File: config.mk
export PLATFORM = ihp-sg13g2
export DESIGN_NAME = pwm_deadtime
export DESIGN_NICKNAME = d
export VERILOG_FILES = /design/src/rtl/pwm_deadtime.sv
export SDC_FILE = /design/constraint.sdc
export NUM_CORES = 1
export LEC_CHECK = 0
export BUFFER_PORTS_ARGS = -buffer_cell sg13g2_buf_2
export CORE_AREA = 18 18 81 84
export DETAILED_ROUTE_END_ITERATION = 8
export DIE_AREA = 0 0 99 102
export GPL_TIMING_DRIVEN = 0
export PLACE_DENSITY = 0.4
export SYNTH_ARGS = -nofsm -noshare
export SYNTH_HDL_FRONTEND = slang
export SYNTH_SLANG_ARGS = --single-unit
export TNS_END_PERCENT = 100
File: constraint.sdc
create_clock -name clk -period 1.71 [get_ports clk]
set_input_delay 0.171 -clock clk [delete_from_list [all_inputs] [get_ports clk]]
set_output_delay 0.171 -clock clk [all_outputs]
set_load 0.01 [all_outputs]
File: src/rtl/pwm_deadtime.sv
// Dead-time inserter: splits one PWM stream into non-overlapping high-side and low-side gate drives.
// Optional fault latch (fault, fault_clr, fault_flag, FAULT state) is built when PWM_DT_FAULT_EN is defined.
module pwm_deadtime #(
    parameter int DT_BITS = 4
) (
    input  logic               clk,
    input  logic               rst_n,
    input  logic               enable,
    input  logic               pwm_in,
    input  logic [DT_BITS-1:0] dead_time,
`ifdef PWM_DT_FAULT_EN
    input  logic               fault,
    input  logic               fault_clr,
    output logic               fault_flag,
`endif
    output logic               pwm_hi,
    output logic               pwm_lo,
    output logic               dt_active
);

    typedef enum logic [2:0] {
        OFF,
        DT_H,
        HI,
        DT_L,
`ifdef PWM_DT_FAULT_EN
        LO,
        FAULT
`else
        LO
`endif
    } state_t;

    localparam logic [DT_BITS-1:0] CNT_ONE = DT_BITS'(1);

    state_t             state_q, state_d;
    logic [DT_BITS-1:0] cnt_q, cnt_d;
    logic               in_q, in_d;
    logic               pwm_hi_q, pwm_hi_d;
    logic               pwm_lo_q, pwm_lo_d;
    logic               dt_active_q, dt_active_d;
`ifdef PWM_DT_FAULT_EN
    logic               fault_flag_q, fault_flag_d;
`endif

    logic               dt_zero;
    logic [DT_BITS-1:0] dt_load;

    // dead_time is only looked at here, on entry to a band, so later changes cannot stretch a running band.
    assign dt_zero = (dead_time == '0);
    assign dt_load = dead_time - CNT_ONE;

    always_comb begin
        state_d = state_q;
        cnt_d   = cnt_q;
        in_d    = pwm_in;

        case (state_q)
            OFF: begin
                if (in_q) begin
                    if (dt_zero) begin
                        state_d = HI;
                    end else begin
                        state_d = DT_H;
                        cnt_d   = dt_load;
                    end
                end else begin
                    if (dt_zero) begin
                        state_d = LO;
                    end else begin
                        state_d = DT_L;
                        cnt_d   = dt_load;
                    end
                end
            end
            LO: begin
                if (in_q) begin
                    if (dt_zero) begin
                        state_d = HI;
                    end else begin
                        state_d = DT_H;
                        cnt_d   = dt_load;
                    end
                end
            end
            // A revert during a band goes straight back: the side being waited for was never switched on.
            DT_H: begin
                if (!in_q) begin
                    state_d = LO;
                end else if (cnt_q == '0) begin
                    state_d = HI;
                end else begin
                    cnt_d = cnt_q - CNT_ONE;
                end
            end
            HI: begin
                if (!in_q) begin
                    if (dt_zero) begin
                        state_d = LO;
                    end else begin
                        state_d = DT_L;
                        cnt_d   = dt_load;
                    end
                end
            end
            DT_L: begin
                if (in_q) begin
                    state_d = HI;
                end else if (cnt_q == '0) begin
                    state_d = LO;
                end else begin
                    cnt_d = cnt_q - CNT_ONE;
                end
            end
`ifdef PWM_DT_FAULT_EN
            FAULT: begin
                if (fault_clr && !fault) begin
                    state_d = OFF;
                end
            end
`endif
            default: begin
                state_d = OFF;
            end
        endcase

`ifdef PWM_DT_FAULT_EN
        // A latched fault ignores enable; only fault_clr may release it.
        if (!enable && (state_q != FAULT)) begin
            state_d = OFF;
        end
        if (fault) begin
            state_d = FAULT;
        end
`else
        if (!enable) begin
            state_d = OFF;
        end
`endif
    end

    // Output flops decode the next state, so both drives come from one state value and can never overlap.
    always_comb begin
        pwm_hi_d    = (state_d == HI);
        pwm_lo_d    = (state_d == LO);
        dt_active_d = (state_d == DT_H) || (state_d == DT_L);
`ifdef PWM_DT_FAULT_EN
        fault_flag_d = (state_d == FAULT);
`endif
    end

    always_ff @(posedge clk) begin
        if (!rst_n) begin
            state_q     <= OFF;
            cnt_q       <= '0;
            in_q        <= 1'b0;
            pwm_hi_q    <= 1'b0;
            pwm_lo_q    <= 1'b0;
            dt_active_q <= 1'b0;
`ifdef PWM_DT_FAULT_EN
            fault_flag_q <= 1'b0;
`endif
        end else begin
            state_q     <= state_d;
            cnt_q       <= cnt_d;
            in_q        <= in_d;
            pwm_hi_q    <= pwm_hi_d;
            pwm_lo_q    <= pwm_lo_d;
            dt_active_q <= dt_active_d;
`ifdef PWM_DT_FAULT_EN
            fault_flag_q <= fault_flag_d;
`endif
        end
    end

    assign pwm_hi    = pwm_hi_q;
    assign pwm_lo    = pwm_lo_q;
    assign dt_active = dt_active_q;
`ifdef PWM_DT_FAULT_EN
    assign fault_flag = fault_flag_q;
`endif

endmodule

==> impl_metrics.toml, run 1 <==
[yosys]
ys_ff_latch = 9
synth_cell_types = 22
netlist.area_leader.share = 0.428
synth_area_per_cell_um2 = 14.3
yosys-top-cells-area = "dfrbpq_1 43%, a21oi_1 7.9%, nor2_1 7.0%"
synthCells = 72
syn_area_um2 = 1030
synth-seq-area-share = 0.428
ys_warn_count = 1
synth_top_area_cell = "dfrbpq_1"

[flow_run]
cap_violations = 0

[timing]
setup_viol = 0
hold_viol = 0
post-route-min-period_ns = 1.26
worst_slew_pin_slew_ns = 0.189
setup-tns-final_ns = 0
max-slew-margin-rel = 0.925
finalMaxSlewViolations = 0
drv_fanout = 0
rsz0062_at_grt = "no"
max_freq_mhz = 794
skew_ns = 0.00207
post-route-period-util = 0.736

[floorplanning]
core_area_um2 = 4010
nWellTaps = 0
rows = 17
ios = 11
initial_core_util = 0.257
fp.dieH_um = 102
die-area_um2 = 10100
fp.dieW_um = 99

[layout]
layout-drive-gt1-share = 0.188
antennaDiodeCount = 0
syn2layout_area_growth_pct = 19.0
stdcell_count = 96
fin_nets = 105

[power_and_ir_drop]
power_density_nw_per_um2 = 383
power_leakage_nw = 174
p_sw_mw = 0.0980
ir_drop_mv = 1.96
pwr-share-comb = 0.157
sw_frac_of_total = 0.209
p_seq_frac = 0.664
p_int_mw = 0.371
pwr-share-clk = 0.179

[placement]
portBuffers = 10
dp_hpwl_um = 1540
place_congestion = 0.491
post-place-cells = 92

[setup_path]
worstPathRequired_ns = 1.75
slowest_delay_ns = 0.19
arrival_ns = 1.30
cp_slowest_cell = "dfrbpq_1"
start_kind = "flip-flop"
critPathCaptureType = "flip-flop"
crit_buf_inv = 3
path_delay_family = "simple AND/OR/NAND/NOR gates"
crit_path_frequent_cell = "buf_1"
setup.worst_path.start = "dt_active$_SDFF_PN0_"
worstReg2RegStart = "dt_active$_SDFF_PN0_"
crit_type = "flip-flop to flip-flop"
path_max_fanout = 8
path_cells = "buf_1, nand2b_2, nor3_1, a221oi_1, buf_2, buf_1, or2_2, a21oi_1"

[route]
drc = 0
drt_iter0_drc = 30
drt-pass1-iter-count = 4
num_vias = 561
viasPerCell = 5.84
wl_per_cell_um = 19.6
routed_wl_um = 1880
ant_nets = 0

[clock_tree]
clk_latency_ns = 0.16
htree_num_levels = 1
cts_tree = "built"
clock-sinks = 9
numCtsBuffers = 3
clk_pin_slew_ns = 0.06
clock-root-buffer = "buf_2"
hold_buffers = 0
clockBufferDepth = 2
cts_setup_buffers = 0
cts_resized = 0

[global_routing]
grt_pass1_vias = 575
grt_pass1_wl_um = 3120
track_usage = 0.0285
antenna_found_initial = 0
grt_overflow_total = 0
grt_start_max_net_pins = 9

[run_status]
status = "finished clean"

[min_path]
worstHoldStart = "pwm_in"
min_path_type = "input port to flip-flop"
-- power by group through the flow --
stage	logic, mW	registers (mW)	clock network (mW)
floorplan	0.0491	0.316	0
global placement	0.0719	0.318	0
detailed placement	0.0740	0.316	0
CTS	0.0743	0.311	0.0871
global route	0.0844	0.312	0.0949
finish	0.0735	0.312	0.0842
-- metal layers --
layer	routed length, um	track usage
Metal4	13	0
Metal3	990	0.0494
Metal5	0	0
Metal2	875	0.0658
-- cell families (layout without fill, tap and decap cells) --
logic type / count (synthesis) / after routing / synth area share
AOI/OAI and AO/OA: 21 / 21 / 0.206
and+or+nand+nor: 34 / 34 / 0.319
buffers and inverters: 7 / 23 / 0.0405
DFF: 9 / 9 / 0.428
other: 1 / 9 / 0.00704
-- worst paths after layout --
check / slack [ns] / to / cells after the start
min: 0.15 / in_q$_SDFF_PN0_ / 2
max: 0.45 / cnt_q[1]$_SDFFE_PN0P_ / 8
min reg2reg: 0.33 / cnt_q[3]$_SDFFE_PN0P_ / 2
max reg2reg: 0.45 / cnt_q[1]$_SDFFE_PN0P_ / 8
-- area by class of cell --
class / instances / area, um^2
flip-flops and latches: 9 / 441
clock inverters: 1 / 5.44
multi-input cells: 55 / 541
tie cells: 9 / 65.3
clock buffers: 3 / 27.2
inverters: 6 / 32.7
repair buffers: 12 / 105
plain buffers: 1 / 9.07
fillers: 286 / 2780
-- layout by cell type (no fill, tap or decap) --
cell      count
buf_2        14
nor2_1       10
a21oi_1       9
dfrbpq_1      9
tiehi         9
inv_1         7
o21ai_1       7
a21o_1        3
nand2_1       3
nor3_1        3
or2_1         3
and2_1        2
nor4_2        2
a221oi_1      2
nand3_1       2
nor4_1        2
nor2b_1       2
buf_1         2
nand2b_1      1
nand2b_2      1
and4_1        1
or2_2         1
nand4_1       1
-- metrics by stage --
stage          worst slack, ns  instance area (um^2)  power, mW   util  hold WS (ns)
6_report                 0.451                  1230      0.469  0.306         0.150
3_5_place_dp             0.412                  1190      0.390  0.298         0.311
4_1_cts                  0.435                  1230      0.472  0.306         0.145
3_3_place_gp             0.543                  1180      0.390  0.294         0.318
2_1_floorplan            0.737                  1090      0.365      -         0.258
5_1_grt                  0.302                  1230      0.492  0.306         0.130
-- registers in the layout, summed over array words and instances (netlist names) --
signal and flops:
pwm_hi 1, dt_active 1, in_q 1, state_q 1, cnt_q 4, pwm_lo 1
-- synth_stat cells (all sizes together) --
| master | instances |
|---|---|
| nand2b | 2 |
| and2 | 2 |
| nand2 | 3 |
| nor2b | 2 |
| nor2 | 10 |
| tiehi | 1 |
| a21oi | 9 |
| dfrbpq | 9 |
| or2 | 4 |
| nand4 | 1 |
| a221oi | 2 |
| o21ai | 7 |
| nand3 | 2 |
| buf | 1 |
| inv | 6 |
| a21o | 3 |
| and4 | 1 |
| nor4 | 4 |
| nor3 | 3 |
Note: power is estimated with default switching activity, not from simulation.
==> inputs of run 2 (changes only) <==
PLACE_DENSITY = 0.41   (was 0.4)
clock period = 1.1 ns   (was 1.71 ns; I/O delays follow)
==> impl_metrics.toml, run 2 (same netlist as run 1, synthesis figures left out) <==
[run_status]
status = "finished clean"

[floorplanning]
fp.dieW_um = 99
die-area_um2 = 10100
initial_core_util = 0.257
fp.dieH_um = 102
ios = 11
nWellTaps = 0
core_area_um2 = 4010
rows = 17

[setup_path]
path_cells = "nor4_2, inv_1, a221oi_1, buf_2, buf_8, o21ai_1, a21oi_1"
cp_slowest_cell = "nor4_2"
arrival_ns = 1.12
critPathCaptureType = "flip-flop"
worstPathRequired_ns = 1.13
start_kind = "flip-flop"
slowest_delay_ns = 0.21
crit_type = "flip-flop to flip-flop"
path_max_fanout = 8

[layout]
antennaDiodeCount = 0
fin_nets = 109
stdcell_count = 100
regMostFlops = "cnt_q"
layout-drive-gt1-share = 0.290
largest_reg_flops = 4
syn2layout_area_growth_pct = 26.8
layout.cells.most_common = "buf_2"
final_cell_mix = "14 x buf_2, 10 x nor2_1, 9 x tiehi, 8 x a21oi_1"

[timing]
worst_slew_pin_slew_ns = 0.208
max-slew-margin-rel = 0.917
setup-tns-final_ns = 0
hold_viol = 0
max_freq_mhz = 919
drv_fanout = 0
rsz0062_at_grt = "yes"
finalMaxSlewViolations = 0
post-route-min-period_ns = 1.09
setup_viol = 0
post-route-period-util = 0.989
skew_ns = 0.00172
fin_ws_ns = 0.0116

[global_routing]
grt_pass1_wl_um = 3440
grt_pass1_vias = 597
track_usage = 0.0309
grt_start_max_net_pins = 9
antenna_found_initial = 0
grt_overflow_total = 0

[power_and_ir_drop]
p_sw_mw = 0.158
power_density_nw_per_um2 = 578
pwr-share-clk = 0.169
sw_frac_of_total = 0.209
p_int_mw = 0.597
power_mw = 0.755
ir_drop_mv = 3.51
power_leakage_nw = 170
pwr-share-comb = 0.183
p_seq_frac = 0.648

[clock_tree]
clk_pin_slew_ns = 0.06
htree_num_levels = 1
cts_tree = "built"
clk_latency_ns = 0.16
hold_buffers = 0
clock-sinks = 9
clockBufferDepth = 2
numCtsBuffers = 3
clock-root-buffer = "buf_2"

[route]
wl_per_cell_um = 20.3
viasPerCell = 5.59
drt_iter0_drc = 11
routed_wl_um = 2030
drc = 0
num_vias = 559
drt-pass1-iter-count = 4
ant_nets = 0

[placement]
place_congestion = 0.475
dp_hpwl_um = 1620
dp_slack_ns = -0.199
post-place-cells = 92
portBuffers = 10

[min_path]
min_path_type = "input port to flip-flop"

[flow_run]
cap_violations = 0
-- run 2: area by class of cell --
| class | instances | area [um^2] |
|---|---|---|
| plain buffers | 1 | 9.07 |
| clock buffers | 3 | 27.2 |
| clock inverters | 1 | 5.44 |
| fillers | 291 | 2700 |
| inverters | 6 | 32.7 |
| multi-input cells | 55 | 557 |
| flip-flops and latches | 9 | 452 |
| tie cells | 9 | 65.3 |
| repair buffers | 16 | 158 |
-- run 2: metrics by stage --
| stage | cell area, um^2 | hold slack, ns | util |
|---|---|---|---|
| 6_report | 1310 | 0.0941 | 0.326 |
| 5_1_grt | 1310 | 0.0857 | 0.326 |
| 4_1_cts | 1290 | 0.0853 | 0.322 |
| 3_5_place_dp | 1190 | 0.262 | 0.298 |
| 3_3_place_gp | 1180 | 0.263 | 0.294 |
| 2_1_floorplan | 1090 | 0.197 | - |
-- run 2: final timing paths --
check | startpoint | to | slack, ns | cells after the start
worst max-delay path | cnt_q[0]$_SDFFE_PN0P_ | cnt_q[0]$_SDFFE_PN0P_ | 0.01 | 7
worst min-delay path | pwm_in | in_q$_SDFF_PN0_ | 0.09 | 2
worst max register to register | cnt_q[0]$_SDFFE_PN0P_ | cnt_q[0]$_SDFFE_PN0P_ | 0.01 | 7
worst min register to register | cnt_q[3]$_SDFFE_PN0P_ | cnt_q[3]$_SDFFE_PN0P_ | 0.32 | 2
-- run 2: routing by layer --
metal	wire length [um]	GRT usage
Metal5	0	0
Metal4	3	0
Metal3	964	0.0479
Metal2	1070	0.0785
-- run 2: timing repair --
| item | CTS | global route |
|---|---|---|
| pin swaps | 2 | 7 |
| gates resized for setup | 9 | 5 |
| setup endpoints to repair | 5 | 6 |
| setup buffers | 4 | 0 |
-- run 2: worst max-delay path: cells and delay by family, from the launching register on --
family                 cells  cell delay, ns
DFF                        1            0.20
AOI/OAI and AO/OA          3            0.28
buffers and inverters      3            0.27
and+or+nand+nor            1            0.21
-- run 2: power by group through the flow --
stage / Combinational, mW / Sequential (mW) / Clock (mW)
global route: 0.157 / 0.490 / 0.148
CTS: 0.136 / 0.486 / 0.135
global placement: 0.111 / 0.494 / 0
finish: 0.138 / 0.489 / 0.128
floorplan: 0.0764 / 0.491 / 0
detailed placement: 0.116 / 0.492 / 0
==> inputs of run 3 (changes only) <==
CTS_BUF_LIST = sg13g2_buf_8   (was default)
==> impl_metrics.toml, run 3 (same netlist as run 1, synthesis figures left out) <==
[setup_path]
path_max_fanout = 8
arrival_ns = 1.09
path_delay_family = "buffers and inverters"
path_cells = "nor4_2, buf_2, inv_2, a221oi_1, buf_2, buf_8, and4_1"
setup.worst_path.start = "cnt_q[3]$_SDFFE_PN0P_"
worstReg2RegStart = "cnt_q[3]$_SDFFE_PN0P_"
crit_buf_inv = 4
slowest_delay_ns = 0.18
critPathCaptureType = "flip-flop"
crit_path_frequent_cell = "buf_2"
cp.depth = 7
r2r_cells = 7
cp_slowest_cell = "dfrbpq_2"
start_kind = "flip-flop"
worstPathRequired_ns = 1.10
crit_type = "flip-flop to flip-flop"

[floorplanning]
ios = 11
fp.dieH_um = 102
die-area_um2 = 10100
rows = 17
initial_core_util = 0.257
nWellTaps = 0
core_area_um2 = 4010
fp.dieW_um = 99

[layout]
final_cell_mix = "12 x buf_2, 10 x nor2_1, 9 x tiehi, 8 x a21oi_1"
fin_nets = 113
seq_area_um2 = 452
regMostFlops = "cnt_q"
layout-drive-gt1-share = 0.288
syn2layout_area_growth_pct = 34.7
multi_input_area_um2 = 553
stdcell_count = 104
largest_reg_flops = 4
utilization = 0.346
fillers = 277
antennaDiodeCount = 0
layout.cells.most_common = "buf_2"

[clock_tree]
clk_latency_ns = 0.12
htree_num_levels = 1
clockBufferDepth = 2
hold_buffers = 0
clk_pin_slew_ns = 0.02
numCtsBuffers = 3
cts_tree = "built"
clock-sinks = 9
clock-root-buffer = "buf_8"

[global_routing]
grt_overflow_total = 0
grt_pass1_wl_um = 3430
track_usage = 0.0308
grt_start_max_net_pins = 9
grt_pass1_vias = 595
antenna_found_initial = 0

[route]
ant_nets = 0
routed_wl_um = 2070
num_vias = 576
drt-pass1-iter-count = 4
wl_per_cell_um = 19.9
drt_iter0_drc = 17
viasPerCell = 5.54
drc = 0

[power_and_ir_drop]
ir_drop_mv = 8.48
power_density_nw_per_um2 = 676
power_leakage_nw = 168

[timing]
post-route-period-util = 0.993
drv_fanout = 0
worst_slew_pin_slew_ns = 0.199
rsz0062_at_grt = "yes"
finalMaxSlewViolations = 0
setup_viol = 0
max_freq_mhz = 915
max-slew-margin-rel = 0.920
post-route-min-period_ns = 1.09
hold_viol = 0
skew_ns = 0.000589

[placement]
place_congestion = 0.475
dp_hpwl_um = 1620
post-place-cells = 92
portBuffers = 10

[min_path]
hold_depth = 2
min_path_type = "input port to flip-flop"
worstHoldStart = "pwm_in"

[run_status]
status = "finished clean"

[flow_run]
cap_violations = 0
run 3: cell count changes in the layout (fill, tap and decap cells not counted):
cell     before  now
inv_1         7    6
buf_2        14   12
buf_1         4    7
buf_8         1    5
buf_4         1    0
inv_2         0    1
nand2_2       1    0
nand2_1       2    3
run 3: area by class of cell:
| cell class | instances | area share |
|---|---|---|
| plain buffers | 1 | 0.00654 |
| inverters | 6 | 0.0248 |
| clock inverters | 1 | 0.00392 |
| clock buffers | 3 | 0.0510 |
| flip-flops and latches | 9 | 0.325 |
| repair buffers | 20 | 0.142 |
| tie cells | 9 | 0.0471 |
| multi-input cells | 55 | 0.399 |
run 3: through the flow:
step                      setup TNS, ns  worst slack, ns  hold WS, ns  cell area, um^2  power, mW
after floorplan                       0            0.127        0.197             1090      0.567
after global placement          -0.0555          -0.0226        0.263             1180      0.606
after detailed placement         -0.714           -0.199        0.262             1190      0.608
after CTS                      -0.00505         -0.00505        0.129             1340      0.925
after global routing             -0.283          -0.0881        0.139             1390      0.977
final                                 0          0.00731        0.133             1390      0.938
run 3: worst paths after layout:
check                            to  slack (ns)
setup / recovery  pwm_hi$_SDFF_PN0_       0.007
setup reg to reg  pwm_hi$_SDFF_PN0_       0.007
hold / removal      in_q$_SDFF_PN0_        0.13
hold reg to reg   pwm_lo$_SDFF_PN0_        0.31
run 3: metal layers:
layer   up-vias  wire (um)  global-route usage
Metal1      317          -                   -
Metal2      255       1080              0.0771
Metal3        4        977              0.0487
Metal5        -          0                   0
Metal4        0          8                   0
run 3: repair_timing:
action | CTS | global route
pin swaps | 5 | 10
gates cloned | 0 | 0
setup buffers | 5 | 3
resized for setup | 8 | 7
endpoints found under the setup margin | 5 | 6
run 3: where the power goes:
part           internal, mW  switching [mW]
logic                0.0773          0.0762
clock network         0.203          0.0883
registers             0.478          0.0145
total                 0.759           0.179
